--- config.mk ---
export PLATFORM = ihp-sg13g2
export DESIGN_NAME = rle_decode
export DESIGN_NICKNAME = d
export VERILOG_FILES = /design/src/rtl/rle_pkg.sv /design/src/rtl/rle_byte_packer.sv /design/src/rtl/rle_decode.sv
export SDC_FILE = /design/constraint.sdc
export NUM_CORES = 1
export LEC_CHECK = 0
export BUFFER_PORTS_ARGS = -buffer_cell sg13g2_buf_2
export CORE_MARGIN = 20
export CORE_UTILIZATION = 36
export DETAILED_ROUTE_END_ITERATION = 6
export SYNTH_ARGS = -nofsm -noshare
export SYNTH_HDL_FRONTEND = slang
export SYNTH_HIERARCHICAL = 1
export SYNTH_SLANG_ARGS = --single-unit
--- constraint.sdc ---
create_clock -name clk -period 2.4 [get_ports clk]
set_input_delay 0.12 -clock clk [delete_from_list [all_inputs] [get_ports clk]]
set_output_delay 0.12 -clock clk [all_outputs]
set_load 0.03 [all_outputs]
--- src/rtl/rle_pkg.sv ---
// Shared definitions for the RLE decoder: FSM states, pair field layout
// inside a compressed word, and output packing width.
package rle_pkg;

  localparam int BYTES_PER_WORD = 4;
  localparam int FILL_W         = 3;

  // Each compressed word carries two {byte, count} pairs, low pair first.
  localparam int PAIR0_CNT_LSB  = 0;
  localparam int PAIR0_BYTE_LSB = 8;
  localparam int PAIR1_CNT_LSB  = 16;
  localparam int PAIR1_BYTE_LSB = 24;

  typedef enum logic [2:0] {
    IDLE,
    RD_REQ,
    RD_WAIT,
    EXPAND,
    WRITE,
    FLUSH
  } state_t;

  function automatic logic [7:0] pair_byte(input logic [31:0] w, input logic sel);
    return sel ? w[PAIR1_BYTE_LSB +: 8] : w[PAIR0_BYTE_LSB +: 8];
  endfunction

  function automatic logic [7:0] pair_count(input logic [31:0] w, input logic sel);
    return sel ? w[PAIR1_CNT_LSB +: 8] : w[PAIR0_CNT_LSB +: 8];
  endfunction

endpackage

--- src/rtl/rle_byte_packer.sv ---
// Accumulates bytes little-endian into a 32-bit word; unused upper bytes
// stay zero so a partial word can be written out as-is.
module rle_byte_packer
  import rle_pkg::*;
(
  input  logic              clk,
  input  logic              reset,
  input  logic              clear,
  input  logic              push,
  input  logic [7:0]        byte_val,
  output logic [31:0]       word,
  output logic [FILL_W-1:0] fill,
  output logic              full
);

  assign full = (fill == FILL_W'(BYTES_PER_WORD));

  // NOTE: sequential state uses non-blocking assignments so every register
  // samples pre-edge values, independent of statement order.
  always_ff @(posedge clk or posedge reset) begin
    if (reset) begin
      word <= '0;
      fill <= '0;
    end else if (clear) begin
      word <= '0;
      fill <= '0;
    end else if (push && !full) begin
      word[{fill[1:0], 3'b000} +: 8] <= byte_val;
      fill <= fill + 1'b1;
    end
  end

endmodule

--- src/rtl/rle_decode.sv ---
// Run-length decoder: reads {byte,count} pair words from a dual-port SRAM
// port and writes the expanded byte stream back as packed 32-bit words.
module rle_decode
  import rle_pkg::*;
(
  input  logic        clk,
  input  logic        reset,
  input  logic        start,
  input  logic [31:0] rle_addr,
  input  logic [31:0] rle_size,
  input  logic [31:0] message_addr,
  output logic [31:0] message_size,
  output logic        done,
  output logic        port_A_clk,
  output logic [15:0] port_A_addr,
  output logic        port_A_we,
  output logic [31:0] port_A_data_in,
  input  logic [31:0] port_A_data_out
);

  state_t            state, state_nxt;
  logic [15:0]       rd_ptr, wr_ptr;
  logic [29:0]       words_left;
  logic [31:0]       cur_word;
  logic              pair_sel;
  logic [7:0]        cnt_left;

  logic              pack_clear, pack_push, pack_full;
  logic [31:0]       pack_word;
  logic [FILL_W-1:0] pack_fill;
  logic [7:0]        pack_byte;

  logic              empty_frame;
  logic              unused_bits;

  assign port_A_clk  = clk;
  assign empty_frame = (rle_size[31:2] == 30'd0);
  assign pack_byte   = pair_byte(cur_word, pair_sel);
  assign unused_bits = ^{rle_addr[31:16], rle_size[1:0], message_addr[31:16], pack_full};

  rle_byte_packer u_packer (
    .clk      (clk),
    .reset    (reset),
    .clear    (pack_clear),
    .push     (pack_push),
    .byte_val (pack_byte),
    .word     (pack_word),
    .fill     (pack_fill),
    .full     (pack_full)
  );

  // NOTE: every output of this block gets a default first, so no path
  // through the case statement can leave a signal unassigned and infer a latch.
  always_comb begin
    state_nxt      = state;
    port_A_addr    = '0;
    port_A_we      = 1'b0;
    port_A_data_in = '0;
    pack_clear     = 1'b0;
    pack_push      = 1'b0;
    unique case (state)
      IDLE: begin
        if (start) begin
          pack_clear = 1'b1;
          state_nxt  = empty_frame ? IDLE : RD_REQ;
        end
      end
      RD_REQ: begin
        port_A_addr = rd_ptr;
        state_nxt   = RD_WAIT;
      end
      RD_WAIT: state_nxt = EXPAND;
      EXPAND: begin
        if (cnt_left != 8'd0) begin
          pack_push = 1'b1;
          // The byte pushed now completes the word, so write it next cycle.
          if (pack_fill == FILL_W'(BYTES_PER_WORD - 1)) state_nxt = WRITE;
        end else if (pair_sel) begin
          state_nxt = (words_left != 30'd0) ? RD_REQ : FLUSH;
        end
      end
      WRITE: begin
        port_A_we      = 1'b1;
        port_A_addr    = wr_ptr;
        port_A_data_in = pack_word;
        pack_clear     = 1'b1;
        state_nxt      = EXPAND;
      end
      FLUSH: begin
        if (pack_fill != '0) begin
          port_A_we      = 1'b1;
          port_A_addr    = wr_ptr;
          port_A_data_in = pack_word;
        end
        pack_clear = 1'b1;
        state_nxt  = IDLE;
      end
      default: state_nxt = IDLE;
    endcase
  end

  always_ff @(posedge clk or posedge reset) begin
    if (reset) begin
      state        <= IDLE;
      rd_ptr       <= '0;
      wr_ptr       <= '0;
      words_left   <= '0;
      cur_word     <= '0;
      pair_sel     <= 1'b0;
      cnt_left     <= '0;
      message_size <= '0;
      done         <= 1'b0;
    end else begin
      state <= state_nxt;
      unique case (state)
        IDLE: begin
          if (start) begin
            rd_ptr       <= rle_addr[15:0];
            wr_ptr       <= message_addr[15:0];
            words_left   <= rle_size[31:2];
            message_size <= '0;
            pair_sel     <= 1'b0;
            cnt_left     <= '0;
            done         <= empty_frame;
          end
        end
        RD_WAIT: begin
          cur_word   <= port_A_data_out;
          pair_sel   <= 1'b0;
          cnt_left   <= pair_count(port_A_data_out, 1'b0);
          rd_ptr     <= rd_ptr + 16'd4;
          words_left <= words_left - 30'd1;
        end
        EXPAND: begin
          if (cnt_left != 8'd0) begin
            cnt_left     <= cnt_left - 8'd1;
            message_size <= message_size + 32'd1;
          end else if (!pair_sel) begin
            // Low pair exhausted (or zero-count padding): move to the high pair.
            pair_sel <= 1'b1;
            cnt_left <= pair_count(cur_word, 1'b1);
          end
        end
        WRITE: wr_ptr <= wr_ptr + 16'd4;
        FLUSH: begin
          if (pack_fill != '0) wr_ptr <= wr_ptr + 16'd4;
          done <= 1'b1;
        end
        default: ;
      endcase
    end
  end

endmodule

* After elaboration in Yosys (flattened, before gate mapping)
Cells that the tools add are included.
** Word-level totals
- Output and inout bits :: 83
- Register bits :: 174
- Logic and storage cells :: 98
- Bits of input ports :: 131
** Operators by class
- Reduce and logical (&&, ||, !) cells :: 22
- $add $sub $neg :: 7
- Eq/ne operators :: 14
- Shift operators :: 2
- Multiplexer cells :: 42
** Operators with widths (number)
- $mux 32 :: 5
- $pmux 32 s2 :: 2
- $pmux 16 s3 :: 2
- $mux 16 :: 4
- $pmux 30 s2 :: 1
- $add 16x3->16 const B :: 2
- $add 32x1->32 const B :: 1
- $bwmux 32 :: 1
- $mux 8 :: 4
- $pmux 16 s2 :: 1
- $shift 8x7->32 const A :: 1
- $shiftx 8x7->32 :: 1
- $logic_not 30->1 :: 1
- $mux 30 :: 1
- $reduce_bool 30->1 :: 1
- $sub 30x1->30 const B :: 1
- $pmux 8 s3 :: 1
- $mux 3 :: 7
- $reduce_and 3->1 :: 5
- $pmux 3 s4 :: 1
- $eq 3x2->1 const B :: 3
- $eq 3x3->1 const B :: 3
- $ne 3x3->1 const B :: 3
- $reduce_bool 3->1 :: 3
- other kinds (15) :: 32

* Longest topological paths before layout
- Depth after elaboration :: 6
- Depth in mapped cells :: 12

* Hierarchy
Netlist, hierarchy kept.
** By module, submodules not included
- rle_decode :: sequential area each 6417.5 um^2, instances 1, cells an instance 927, area each 14151.2 um^2
- rle_byte_packer :: sequential area each 1714.6 um^2, instances 1, cells an instance 144, area each 2930.3 um^2

==> impl_metrics.py <==
metrics = {
    "clocking": {
        "clk_pin_slew_ns": 0.03,
        "post-cts-setup-buffers": 0,
        "clockRootBuffer": "buf_8",
        "htreeDepth": 5,
        "cts-buffers-inserted": 49,
        "cts_max_path_buffers": 3,
        "clk_latency_ns": 0.37,
        "cts_tree": "done",
    },
    "worst_hold_path": {
        "hp-class": "input pin to flop",
        "hp-start": "rle_size[30]",
        "hold_depth": 4,
    },
    "power": {
        "vdd_drop_max_mv": 10.10,
        "power_density_nw_per_um2": 578.0,
        "power.total_uw": 12470,
        "leakagePower_uw": 1.680,
    },
    "detailed_routing": {
        "routed_wl_um": 41120,
        "routed_via_density": 6.305,
        "drtIter0Drc": 443,
        "metal3RoutedLength_um": 19100,
        "drt_first_pass_iters": 5,
        "ant_nets": 0,
        "dr_wl_metal4_um": 1116,
        "routedLengthmetal2_um": 20860,
        "drc_errors": 0,
        "dr_total_vias": 8903,
        "wl_per_cell_um": 29.12,
    },
    "synth": {
        "synthCells": 1070,
        "syn_nets": 1201,
        "syn_avg_cell_area_um2": 15.96,
        "syn_area_um2": 17070,
        "synth_warnings": 4,
    },
    "timing": {
        "fin_tns_setup_ns": 0,
        "final_hold_viol_count": 0,
        "maxSlewHeadroom_pct": 79.44,
        "finalCriticalPeriod_ns": 2.145,
        "period_share_pct": 89.39,
        "setup_viol": 0,
        "rsz0062_at_grt": "no",
        "slew_viol_final": 0,
        "worst_slew_pin_slew_ns": 0.5155,
        "drv_fanout": 1,
        "skew_ns": 0.005063,
        "fmax_ghz": 0.4661,
    },
    "place": {
        "port_buffers": 179,
        "placed_cell_area_um2": 18710,
        "place.gp.congestion": 0.5119,
        "dp_hpwl_um": 31360,
    },
    "worst_setup_path": {
        "arrival_ns": 2.03,
        "crit_required_ns": 2.28,
        "slowest_delay_ns": 0.20,
        "reg2reg_from": "state[0]$_DFFE_PP0P_",
        "cp_max_fo": 8,
        "critPathSlowestCell": "dfrbpq_1",
        "worst_setup_path_startpoint": "state[2]$_DFFE_PP0P_",
        "reg2regPathDepth": 9,
        "start_kind": "flop",
        "path_cells": "buf_1, inv_1, nor2_1, nand2_1, inv_1, buf_2, buf_1, and2_1, buf_2",
        "criticalPathCategory": "flop to output pin",
        "end_kind": "output pin",
    },
    "floorplan": {
        "initial_core_util_pct": 37.09,
        "boundaryPins": 214,
        "die_h_um": 257.8,
        "num_rows": 56,
        "die_width_um": 257.8,
        "core_um2": 46030,
        "tap_cells": 0,
        "die_area_um2": 66450,
    },
    "cells_and_area": {
        "area_growth_syn_to_layout_pct": 26.40,
        "finish.instance_area_um2": 21580,
        "antennaDiodeCount": 0,
        "drive_gt1_share_pct": 17.42,
        "fin_nets": 1537,
    },
    "flow_run": {
        "max_cap_violations": 0,
    },
    "global_routing": {
        "grt_pass1_wl_um": 62370,
        "grt_util_all_layers_pct": 8.015,
        "grt_max_degree": 17,
        "grt_pass1_vias": 9229,
        "gr-total-overflow": 0,
        "antenna_found_initial": 0,
    },
    "outcome": {
        "failed_checks": "max-fanout violations",
        "status": "complete, but fails checks",
    },
}
## path summary, 6_finish.rpt
kind,to,slack [ns]
max,port_A_data_in[2],0.25
min,words_left[28]$_DFFE_PP0P_,0.03
max reg2reg,message_size[30]$_DFFE_PP0P_,0.51
min reg2reg,done$_DFFE_PP0P_,0.29
max in group asynchronous,cur_word[10]$_DFFE_PP0P_,1.58
min in group asynchronous,words_left[25]$_DFFE_PP0P_,0.07
## registers in the layout, summed over array words and instances (netlist names)
name	cells
state	3
done	1
pair_sel	1
cur_word	24
u_packer/word	32
message_size	32
u_packer/fill	3
wr_ptr	16
cnt_left	8
rd_ptr	16
words_left	30
## where the power goes
group	switching [uW]	internal (uW)
Clock	963	2000
Combinational	2050	1520
Sequential	615	5320
Total	3630	8840
## worst max-delay path, delay by kind of cell, from the launching register on
family,cells,cell delay (ns)
and+or+nand+nor,3,0.52
buffers and inverters,6,0.95
DFF,1,0.20
## stage by stage
stage / hold WS [ns] / util [%] / std cells / setup WS [ns]
5_1_grt: 0.01266 / 46.89 / 1412 / 0.02298
3_3_place_gp: 0.2114 / 40.65 / 1274 / 0.5046
4_1_cts: 0.001408 / 46.89 / 1412 / 0.2183
3_5_place_dp: 0.2114 / 40.65 / 1274 / 0.4849
6_report: 0.02523 / 46.89 / 1412 / 0.2547
2_1_floorplan: 0.2156 / - / 1070 / 0.9203
## timing repair
action | 4_1_cts | 5_1_grt
resized for setup | 0 | 0
hold endpoints to repair | 81 | 0
hold buffers | 81 | 0
setup endpoints to repair | 0 | 0
## per-layer routing
layer | GRT usage (%) | share of wire, % | vias to the layer above
Metal5 | 0 | 0.10 | -
Metal2 | 19.15 | 51 | 4153
Metal1 | - | - | 4561
Metal4 | 0.2036 | 2.7 | 4
Metal3 | 13.30 | 46 | 185
## placed cells by master (no fill, tap or decap), types with 33 or more instances in the layout
| master | n |
|---|---|
| o21ai_1 | 129 |
| nand2_1 | 53 |
| dfrbpq_1 | 166 |
| dlygate4sd3_1 | 81 |
| nand3_1 | 45 |
| mux2_1 | 51 |
| buf_2 | 185 |
| nand3b_1 | 33 |
| a21oi_1 | 52 |
| buf_1 | 109 |
| inv_1 | 60 |
| and2_1 | 52 |
| buf_8 | 33 |
| nor2_1 | 92 |
## layout make-up
cell class	instances	area, um2
Multi-Input combinational cell	759	7796
Sequential cell	166	8132
Timing Repair Buffer	374	3790
Clock inverter	7	38.10
Inverter	55	303.0
Clock buffer	51	1520
Fill cell	2682	24450
Power figures use the tool's default switching activity.
